==> config.mk <==
export PLATFORM = ihp-sg13g2
export DESIGN_NAME = isa_io_responder
export DESIGN_NICKNAME = d
export VERILOG_FILES = /design/src/rtl/isa_io_responder.sv
export SDC_FILE = /design/constraint.sdc
export NUM_CORES = 1
export LEC_CHECK = 0
export BUFFER_PORTS_ARGS = -buffer_cell sg13g2_buf_2
export CORE_UTILIZATION = 45
export DETAILED_ROUTE_END_ITERATION = 12
export MAX_ROUTING_LAYER = Metal4
export PLACE_DENSITY_LB_ADDON = 0.05
export SETUP_SLACK_MARGIN = 0.5
export SLEW_MARGIN = 15
export SYNTH_ARGS = -nofsm -noshare
export SYNTH_HDL_FRONTEND = slang
export SYNTH_SLANG_ARGS = --single-unit
==> constraint.sdc <==
create_clock -name clk -period 1.1 [get_ports clk]
set_input_delay 0.055 -clock clk [delete_from_list [all_inputs] [get_ports clk]]
set_output_delay 0.055 -clock clk [all_outputs]
set_load 0.05 [all_outputs]
==> src/rtl/isa_io_responder.sv <==
// isa_io_responder: ISA-side I/O cycle responder for the SM2201 ISA-CAMAC board.
// Decodes IOR/IOW into a 4-register window, sequences the 82x6 transceiver pair
// (xcvr_cs_n/xcvr_dce), stretches the ISA cycle through IOCHRDY wait states,
// latches host writes toward the CAMAC engine and returns CAMAC data/status.
// Ports: clk/rst; ISA side ior_n, iow_n, aen, addr, iochrdy; transceiver side
// xcvr_cs_n, xcvr_dce, d_from_bus, d_to_bus; CAMAC side camac_wdata, camac_naf,
// camac_start, camac_done, camac_rdata, camac_q, camac_x; proto_err pulse.
module isa_io_responder #(
  parameter int                    ADDR_WIDTH  = 10,
  parameter logic [ADDR_WIDTH-1:0] BASE_ADDR   = 10'h300,
  parameter int                    DATA_WIDTH  = 8,
  parameter int                    WAIT_CYCLES = 4
) (
  input  logic                  clk,
  input  logic                  rst,
  input  logic                  ior_n,
  input  logic                  iow_n,
  input  logic                  aen,
  input  logic [ADDR_WIDTH-1:0] addr,
  output logic                  iochrdy,
  output logic                  xcvr_cs_n,
  output logic                  xcvr_dce,
  input  logic [DATA_WIDTH-1:0] d_from_bus,
  output logic [DATA_WIDTH-1:0] d_to_bus,
  output logic [DATA_WIDTH-1:0] camac_wdata,
  output logic [DATA_WIDTH-1:0] camac_naf,
  output logic                  camac_start,
  input  logic                  camac_done,
  input  logic [DATA_WIDTH-1:0] camac_rdata,
  input  logic                  camac_q,
  input  logic                  camac_x,
  output logic                  proto_err
);

  localparam int CW = (WAIT_CYCLES > 0) ? $clog2(WAIT_CYCLES + 1) : 1;
  localparam logic [CW-1:0] LAST = CW'((WAIT_CYCLES > 0) ? WAIT_CYCLES - 1 : 0);

  typedef enum logic [1:0] {IDLE, RD_WAIT, WR_WAIT, HOLD} state_t;
  state_t state, state_nxt;

  // Synchronizers; *_s3 is the previous synced value for edge detection.
  logic ior_s1, ior_s2, ior_s3, iow_s1, iow_s2, iow_s3;
  logic armed;        // both synced strobes seen high since reset/protocol error
  logic cyc_wr;       // current cycle is a host write
  logic [1:0] idx;    // register index held for the whole cycle
  logic [CW-1:0] cnt;
  logic busy, q_lat, x_lat;

  always_ff @(posedge clk or posedge rst) begin
    if (rst) begin
      ior_s1 <= 1'b1; ior_s2 <= 1'b1; ior_s3 <= 1'b1;
      iow_s1 <= 1'b1; iow_s2 <= 1'b1; iow_s3 <= 1'b1;
    end else begin
      ior_s1 <= ior_n; ior_s2 <= ior_s1; ior_s3 <= ior_s2;
      iow_s1 <= iow_n; iow_s2 <= iow_s1; iow_s3 <= iow_s2;
    end
  end

  logic ior_fall, iow_fall, hit, proto, acc_rd, acc_wr, last, wr_fire, start_ok;
  logic [1:0] wr_idx;
  logic [DATA_WIDTH-1:0] rd_val;

  always_comb begin
    ior_fall = armed & ior_s3 & ~ior_s2;
    iow_fall = armed & iow_s3 & ~iow_s2;
    hit      = ~aen && (addr[ADDR_WIDTH-1:2] == BASE_ADDR[ADDR_WIDTH-1:2]);
    // Both strobes low together is illegal; it outranks any edge seen with it.
    proto    = (state == IDLE) && armed && ~ior_s2 && ~iow_s2;
    acc_rd   = (state == IDLE) && ~proto && ior_fall && hit;
    acc_wr   = (state == IDLE) && ~proto && iow_fall && hit;
    last     = (cnt == LAST);
    // With no wait states the write lands on the accepting edge itself.
    wr_fire  = (WAIT_CYCLES == 0) ? acc_wr : ((state == WR_WAIT) && last);
    wr_idx   = (WAIT_CYCLES == 0) ? addr[1:0] : idx;
    // A completion arriving on the same edge frees the engine for the new start.
    start_ok = wr_fire && (wr_idx == 2'd3) && (~busy || camac_done);
    rd_val   = '0;
    case (addr[1:0])
      2'd0: rd_val = camac_rdata;
      2'd1: rd_val = camac_naf;
      2'd2: rd_val = {{(DATA_WIDTH-3){1'b0}}, x_lat, q_lat, busy};
      default: rd_val = camac_wdata;
    endcase
  end

  always_comb begin
    state_nxt = state;
    case (state)
      IDLE: begin
        if (acc_rd)      state_nxt = (WAIT_CYCLES == 0) ? HOLD : RD_WAIT;
        else if (acc_wr) state_nxt = (WAIT_CYCLES == 0) ? HOLD : WR_WAIT;
      end
      RD_WAIT, WR_WAIT: if (last) state_nxt = HOLD;
      HOLD: if (cyc_wr ? iow_s2 : ior_s2) state_nxt = IDLE;
      default: state_nxt = IDLE;
    endcase
  end

  always_ff @(posedge clk or posedge rst) begin
    if (rst) state <= IDLE;
    else     state <= state_nxt;
  end

  // Transceiver/ready outputs decode straight from state so reset clears them at once.
  assign iochrdy   = ~((state == RD_WAIT) || (state == WR_WAIT));
  assign xcvr_cs_n = (state == IDLE);
  assign xcvr_dce  = cyc_wr && (state != IDLE);

  always_ff @(posedge clk or posedge rst) begin
    if (rst) begin
      armed       <= 1'b0;
      cyc_wr      <= 1'b0;
      idx         <= 2'd0;
      cnt         <= '0;
      d_to_bus    <= '0;
      camac_wdata <= '0;
      camac_naf   <= '0;
      camac_start <= 1'b0;
      proto_err   <= 1'b0;
      busy        <= 1'b0;
      q_lat       <= 1'b0;
      x_lat       <= 1'b0;
    end else begin
      proto_err   <= proto;
      camac_start <= start_ok;
      if (proto)               armed <= 1'b0;
      else if (ior_s2 & iow_s2) armed <= 1'b1;

      if (acc_rd || acc_wr) begin
        cyc_wr <= acc_wr;
        idx    <= addr[1:0];
      end
      if (acc_rd) d_to_bus <= rd_val;

      if (state == IDLE) cnt <= '0;
      else if ((state == RD_WAIT || state == WR_WAIT) && !last) cnt <= cnt + CW'(1);

      if (wr_fire && wr_idx == 2'd0) camac_wdata <= d_from_bus;
      if (wr_fire && wr_idx == 2'd1) camac_naf   <= d_from_bus;

      if (start_ok)        busy <= 1'b1;
      else if (camac_done) busy <= 1'b0;

      if (camac_done) begin
        q_lat <= camac_q;
        x_lat <= camac_x;
      end else if (wr_fire && wr_idx == 2'd2) begin
        q_lat <= 1'b0;
        x_lat <= 1'b0;
      end
    end
  end

endmodule

==> impl_results.md, run 1 <==
- H-tree levels: 3
- Vias post-DR: 1587
- Hold Crit Class: in2reg
- Post-DP Area: 4249 um^2
- # diodes: 0
- WP buf/inv: 2
- Crit Path Class: reg2reg
- Total grt overflow: 0
- Clock Latency Late Sink: 0.22 ns
- 1st-pass router iterations: 4
- Yosys warns: 1
- Nets@finish: 313
- Share of layout cells above drive strength 1: 48.24%
- Crit path max fanout: 8
- Crit start category: flip-flop
- Max Fclk: 0.9942 GHz
- Total GRT Usage: 9.709%
- Max Root-Sink Buffers: 2
- Crit-path cells: nand3b_1, buf_2, nor4_2, buf_8, mux2_1
- Num CTS Buffers: 9
- Outcome: finished clean
- TAP cells: 0
- CTS tree: done
- Max-slew headroom: 90.70%
- Port Buffer Count: 62
- Final Skew: 0.005360 ns
- Period minus WS final: 1.006 ns
- Max-slew violation count: 0
- Pins over their fanout limit: 0
- Final Cell Area: 5394 um^2
- Post-DP HPWL: 5355 um
- CP Capture Type: flip-flop
- WP data arrival: 1.11 ns
- Leakage: 0.1995 uW
- Syn avg cell area: 21.88 um^2
- I/O pin count: 63
- Clock transition at the registers of the reported paths: 0.05 ns
- Worst-Margin Slew: 0.2331 ns
- Final Wtd Congestion: 0.6928
- Starting Density: 46.17%
- Unique masters post-synth: 26
- Avg Vias per Cell: 5.588
- Clock Sinks: 44
- Grt Metal3 use: 10.96%
- CTS Root Cell: buf_4
- Worst path slowest cell: dfrbpq_2
- Core Rows: 23
- Die height: 123.8 um
- Cell count after synthesis: 162
- Main synth FF type: dfrbpq_1
- CP required: 1.21 ns
- Avg WL per Cell: 26.93 um
- Global-route wire length before repair: 11590 um
- RSZ-0062 raised after global routing: yes
- DRT Wirelength: 7647 um
- Vias in the first global route: 1729
- Global routing's busiest layer: Metal2
- Layout Area Growth over Synthesis: 52.15%
- Post-synthesis cell area: 3545 um^2
- Final Setup Violations: 0
- Full die area: 15320 um^2
- Core area: 7679 um^2
- GR Util Metal2: 17.74%
- Total negative slack: 0 ns
- Metal4 usage: 0%
- Largest net degree at the start of global routing: 9
- Final hold violations: 0
- Chip width: 123.8 um
- Most frequent cells in the layout: buf_1, buf_2, buf_8, dfrbpq_2, mux2_1
- Antenna-violating nets left: 0
- Max incr delay on CP: 0.19 ns
- Period utilization: 91.44%
- PD cells: 623.2 nW/um^2
- Register area share after synthesis: 60.80%
- Syn nets: 196
- Peak VDD IR: 6460 uV
- DRC: 0
- Antenna violations before repair: 0
- Initial DRC count: 79
- Synth Register Bits: 44
- Max-cap check violation count: 0
- Cell family with most CP delay: simple AND/OR/NAND/NOR gates
-- logic make-up after synthesis --
| family | count (synthesis) | synth area share (%) |
|---|---|---|
| simple gates | 43 | 11.72 |
| compound gates | 26 | 6.959 |
| xor+xnor | 1 | 0.4094 |
| mux | 29 | 16.53 |
| buf+inv | 19 | 3.582 |
| flops | 44 | 60.80 |
-- worst reg2reg max path, stage by stage (launching register included) --
cell	delay, ns
dfrbpq_2	0.19
nand3b_1	0.15
buf_2	0.13
nor4_2	0.13
buf_8	0.14
mux2_1	0.16
-- power by group --
group / switching [uW] / total (uW) / internal (uW)
combinational: 190 / 426 / 237
clock: 356 / 699 / 342
sequential: 20.6 / 2240 / 2220
total: 567 / 3360 / 2790
-- synth_stat cells, types with 3 or more instances --
cell type | count | area share (%)
and2_1 | 6 | 1.5
o21ai_1 | 15 | 3.8
nand3_1 | 5 | 1.3
inv_1 | 12 | 1.8
nor2b_1 | 5 | 1.3
nand2_1 | 11 | 2.3
dfrbpq_1 | 44 | 61
buf_1 | 4 | 0.82
mux4_1 | 3 | 3.2
mux2_1 | 26 | 13
a21oi_1 | 8 | 2.0
-- repair_timing --
item,CTS,global route
endpoints found under the setup margin,67,67
pin swaps,7,8
endpoints found under the hold margin,4,0
gates resized for setup,101,19
setup buffers,12,17
hold buffers,4,0
-- through the flow --
stage / utilization (%) / setup WS (ns) / total power, uW / hold WS, ns / cells
3_3_place_gp: 55.34 / 0.05489 / 2501 / 0.1636 / 235
5_1_grt: 70.25 / 0.03158 / 3471 / 0.0002184 / 284
2_1_floorplan: - / 0.04405 / 2428 / 0.1058 / 162
4_1_cts: 66.61 / 0.09580 / 3282 / 0.0007662 / 267
6_report: 70.25 / 0.09415 / 3362 / 0.01483 / 284
3_5_place_dp: 55.34 / 0.05058 / 2513 / 0.1635 / 235
-- final cells by class --
class                   instances  area (um^2)
fillers                       331         2284
flip-flops and latches         44         2217
repair buffers                113         1579
inverters                      12        88.91
multi-input cells              99         1335
clock buffers                  12        152.4
clock inverters                 4        21.77
-- per-layer routing --
metal / vias up / wire length (um) / part of all wire [%]
Metal1: 843 / - / -
Metal2: 718 / 4100 / 54
Metal3: 26 / 3391 / 44
Metal4: 0 / 155 / 2.0
Metal5: - / 0 / 0
-- path summary, 6_finish.rpt --
path | from | endpoint | slack [ns] | cells after the start
setup reg to reg | cnt[2] | camac_wdata[3] | 0.09 | 5
hold / removal | camac_done | busy | 0.01 | 2
setup / recovery | cnt[2] | camac_wdata[3] | 0.09 | 5
hold reg to reg | ior_s1 | ior_s2 | 0.20 | 0
min in group asynchronous | rst | state[0] | 0.05 | 2
max in group asynchronous | rst | x_lat | 0.75 | 3
-- flip-flops by register name (all words and copies together) (netlist names), 2 cells and up --
register,count
camac_naf,8
d_to_bus,8
cnt,3
camac_wdata,8
state,2
idx,2
Power figures use the tool's default switching activity.
==> inputs of run 2 (changes only) <==
- CORE_UTILIZATION: 45 -> 47
- TNS_END_PERCENT: default -> 5
==> run 2 against run 1 <==
Against the previous run:
- worst hold slack improved by 0.0096 ns
- worst setup slack worse by 0.049 ns
- sequential share of layout area rose by 2.8 points
- via count down 3.2%
- die area down 3.1%
- global-route usage grew 0.062 points
- combinational power fell by 25%
- clock-buffer cell count did not move
- final area fell by 7.5%
- clock skew about the same
- clock power grew 1%
- critical path type unchanged
- highest routed layer unchanged
==> impl_results.md, run 2 (same netlist as run 1, synthesis figures left out) <==
- FF-to-FF Start: state[1]
- Global-route wire length before repair: 11090 um
- CTS Root Cell: buf_4
- Core Rows: 22
- PD cells: 652.7 nW/um^2
- DRC: 0
- Post-DP HPWL: 5523 um
- DRT Wirelength: 7215 um
- RSZ-0062 raised after global routing: yes
- # diodes: 0
- Hold WS: 0.02438 ns
- Cell count after placement: 239
- Largest regs: camac_naf (8), camac_wdata (8), d_to_bus (8)
- 1st-pass router iterations: 4
- Pre-CTS setup slack: 0.009298 ns
- Die height: 121.9 um
- Outcome: finished clean
- Final Cell Area: 4990 um^2
- Clock Latency Late Sink: 0.23 ns
- CTS tree: done
- Share of layout cells above drive strength 1: 40.60%
- Crit path max fanout: 6
- Hold Crit Class: in2reg
- Nets@finish: 295
- Final Wtd Congestion: 0.7477
- CP required: 1.21 ns
- Crit Path Class: reg2reg
- CP Capture Type: flip-flop
- Final Setup Violations: 0
- Core area: 7185 um^2
- Layout Area Growth over Synthesis: 40.74%
- Largest net degree at the start of global routing: 9
- Clock Sinks: 44
- Max-cap check violation count: 0
- Avg WL per Cell: 27.12 um
- Fin cells: 266
- Vias post-DR: 1536
- Final hold violations: 0
- H-tree levels: 3
- Worst-Margin Slew: 0.2476 ns
- Chip width: 121.9 um
- Initial DRC count: 57
- HP Start: d_from_bus[2]
- Post-DP Area: 4253 um^2
- Max Fclk: 0.9478 GHz
- Max-slew violation count: 0
- Vias in the first global route: 1654
- Max Root-Sink Buffers: 2
- Total grt overflow: 0
- Max-slew headroom: 90.12%
- Pins over their fanout limit: 0
- Total GRT Usage: 9.772%
- Full die area: 14850 um^2
- TAP cells: 0
- Num CTS Buffers: 9
- Worst setup margin: 0.04493 ns
- Antenna-violating nets left: 0
- Peak VDD IR: 5115 uV
- Period minus WS final: 1.055 ns
- Setup crit start: state[1]
- Final Skew: 0.005736 ns
- I/O pin count: 63
- Commonest non-fill, non-tap cell in the layout: buf_2
- Starting Density: 49.34%
- Antenna violations before repair: 0
- Crit start category: flip-flop
- Leakage: 0.1809 uW
- Most frequent cells in the layout: buf_2, mux2_1, buf_8, dfrbpq_1, buf_1
- WP data arrival: 1.16 ns
- Avg Vias per Cell: 5.774
- Clock transition at the registers of the reported paths: 0.05 ns
- Tot Pwr: 3257 uW
- Period utilization: 95.92%
- Port Buffer Count: 62
-- run 2: through the flow --
stage | TNS, ns | utilization (%)
floorplan | 0 | -
global placement | 0 | 59.19
detailed placement | 0 | 59.19
CTS | 0 | 63.41
global route | -0.03907 | 69.44
finish | 0 | 69.44
-- run 2: final cells by class --
type,instances,area [um^2]
sequential,44,2190
multi-input combinational,99,1301
inverter,12,78.02
clock inverter,4,21.77
timing repair buffer,95,1246
fill,323,2195
clock buffer,12,152.4
-- run 2: critical path: stages, from the launching register on --
cell,delay (ns)
dfrbpq_2,0.21
or2_1,0.16
nor4_2,0.16
nand2_1,0.11
buf_2,0.15
mux2_1,0.15
-- run 2: power breakdown --
group          switching [uW]  internal (uW)
sequential               19.1           2210
combinational             160            158
clock                     367            342
total                     546           2710
-- run 2: worst paths after layout --
path,to,slack [ns],cells past startpoint
worst max-delay path,d_to_bus[5],0.04,5
worst min-delay path,camac_naf[2],0.02,2
worst max register to register,d_to_bus[5],0.04,5
worst min register to register,iow_s2,0.20,0
max in group asynchronous,camac_start,0.65,3
min in group asynchronous,ior_s3,0.13,2
-- run 2: timing repair --
action | in CTS | in global routing
hold buffers | 4 | 1
endpoints found under the hold margin | 4 | 1
pin swaps | 3 | 8
setup buffers | 6 | 0
endpoints found under the setup margin | 67 | 67
gates resized for setup | 3 | 74
-- run 2: metal layers --
metal / vias to the layer above / GRT usage, % / wire [um] / share of wire (%)
Metal1: 810 / - / - / -
Metal2: 681 / 18.81 / 4023 / 56
Metal3: 45 / 10.29 / 2977 / 41
Metal4: 0 / 0.06431 / 214 / 3.0
Metal5: - / - / 0 / 0
==> inputs of run 3 (changes only) <==
- clock period: 1.1 -> 0.9 ns (I/O delays scaled with it)
==> run 3 against run 2 <==
Against the previous run:
- the flow now finishes with violations (negative hold slack, negative setup slack)
- sequential share of layout area rose by 1.1 points
- critical path type unchanged
- power grew 22%
- non-clock buffer count is 11 higher
- sequential cell count unchanged
- worst hold slack lost 0.043 ns
- maximum frequency is 7.0% higher
==> impl_results.md, run 3 (same netlist as run 1, synthesis figures left out) <==
- PD cells: 823.1 nW/um^2
- Post-DP HPWL: 5352 um
- Max incr delay on CP: 0.18 ns
- Total GRT Usage: 9.382%
- Crit-path cells: nand3b_1, buf_1, nor3_2, and2_1, buf_8, mux2_1
- Clock Latency Late Sink: 0.23 ns
- Clock transition at the registers of the reported paths: 0.05 ns
- Max-slew violation count: 0
- Pins over their fanout limit: 0
- WP data arrival: 1.10 ns
- H-tree levels: 3
- Peak VDD IR: 5650 uV
- CP required: 1.02 ns
- Fin cells: 277
- Die height: 121.9 um
- Starting Density: 49.34%
- Hold Crit Class: in2reg
- 1st-pass router iterations: 4
- Crit Path Class: reg2reg
- Hold WS: -0.01899 ns
- Vias in the first global route: 1699
- Port Buffer Count: 62
- Max Fclk: 1.014 GHz
- Outcome: finished with violations
- Period minus WS final: 0.9863 ns
- Nets@finish: 306
- Final Wtd Congestion: 0.7550
- Largest net degree at the start of global routing: 9
- CTS tree: done
- Max-slew headroom: 91.98%
- Clock Sinks: 44
- Full die area: 14850 um^2
- Final Cell Area: 4815 um^2
- Cell count after placement: 254
- Final core utilization: 67.02%
- Avg Vias per Cell: 5.386
- I/O pin count: 63
- Crit path max fanout: 8
- CTS Root Cell: buf_4
- DRT Wirelength: 6801 um
- Initial DRC count: 29
- Commonest non-fill, non-tap cell in the layout: buf_2
- Violated checks: negative hold slack, negative setup slack
- Global-route wire length before repair: 10740 um
- Core area: 7185 um^2
- Chip width: 121.9 um
- Layout Area Growth over Synthesis: 35.82%
- Max-cap check violation count: 0
- RSZ-0062 raised after global routing: yes
- Avg WL per Cell: 24.55 um
- Final hold violations: 3
- Post-DP Area: 4409 um^2
- Final Setup Violations: 32
- Core Rows: 22
- Worst path slowest cell: dfrbpq_1
- Crit start category: flip-flop
- DRC: 0
- Leakage: 0.1820 uW
- Max Root-Sink Buffers: 2
- Total grt overflow: 0
- Final Skew: 0.007356 ns
- Largest regs: camac_naf (8), camac_wdata (8), d_to_bus (8)
- # diodes: 0
- Most frequent cells in the layout: buf_2, dfrbpq_1, buf_1, mux2_1, o21ai_1
- Period utilization: 109.6%
- Worst-Margin Slew: 0.2010 ns
- Worst setup margin: -0.08626 ns
- Antenna violations before repair: 0
- Antenna-violating nets left: 0
- Num CTS Buffers: 9
- Total negative slack: -1.828 ns
- TAP cells: 0
- Vias post-DR: 1492
- Share of layout cells above drive strength 1: 38.27%
- CP Capture Type: flip-flop
- CTS Hold Bufs: 2
[run 3: what timing repair did]
item,CTS,global route
hold endpoints to repair,6,19
endpoints found under the setup margin,78,69
gates resized for setup,24,9
setup buffers,4,1
pin swaps,8,4
[run 3: path summary, 6_finish.rpt]
path                                  end  slack [ns]  startpoint  depth (start not counted)
max                          camac_naf[1]       -0.09      cnt[2]                          6
min                                 q_lat       -0.02     camac_q                          3
max reg2reg                  camac_naf[1]       -0.09      cnt[2]                          6
min reg2reg                        iow_s2        0.20      iow_s1                          0
max in group asynchronous  camac_wdata[1]        0.56         rst                          4
min in group asynchronous          ior_s3        0.06         rst                          2
[run 3: metal layers]
metal   routed length, um  vias to the layer above  part of all wire, %  track usage, %
Metal1                  -                      836                    -               -
Metal3               2941                       12                   43           10.96
Metal2               3824                      644                   56           16.72
Metal4                 36                        0                 0.53               0
Metal5                  0                        -                    0               -
[run 3: critical path, delay by kind of cell (launching register included)]
kind                   cells  cell delay [ns]
and+or+nand+nor            3             0.34
muxes                      1             0.16
DFF                        1             0.18
buffers and inverters      2             0.19
[run 3: report_power, final]
group	internal [uW]	switching, uW
logic	197	195
registers	2700	19.4
clock network	418	433
[run 3: stage by stage]
step	total power [uW]	setup slack, ns
3_5_place_dp	3077	-0.1026
5_1_grt	4096	-0.1603
2_1_floorplan	2931	-0.1562
4_1_cts	3976	-0.08142
6_report	3964	-0.08626
3_3_place_gp	3069	-0.1015
[run 3: cell type report]
class	instances	area, um^2
clock buffers	12	152.4
clock inverters	4	21.77
fillers	340	2370
inverters	12	72.58
multi-input cells	99	1314
flip-flops and latches	44	2166
repair buffers	106	1089
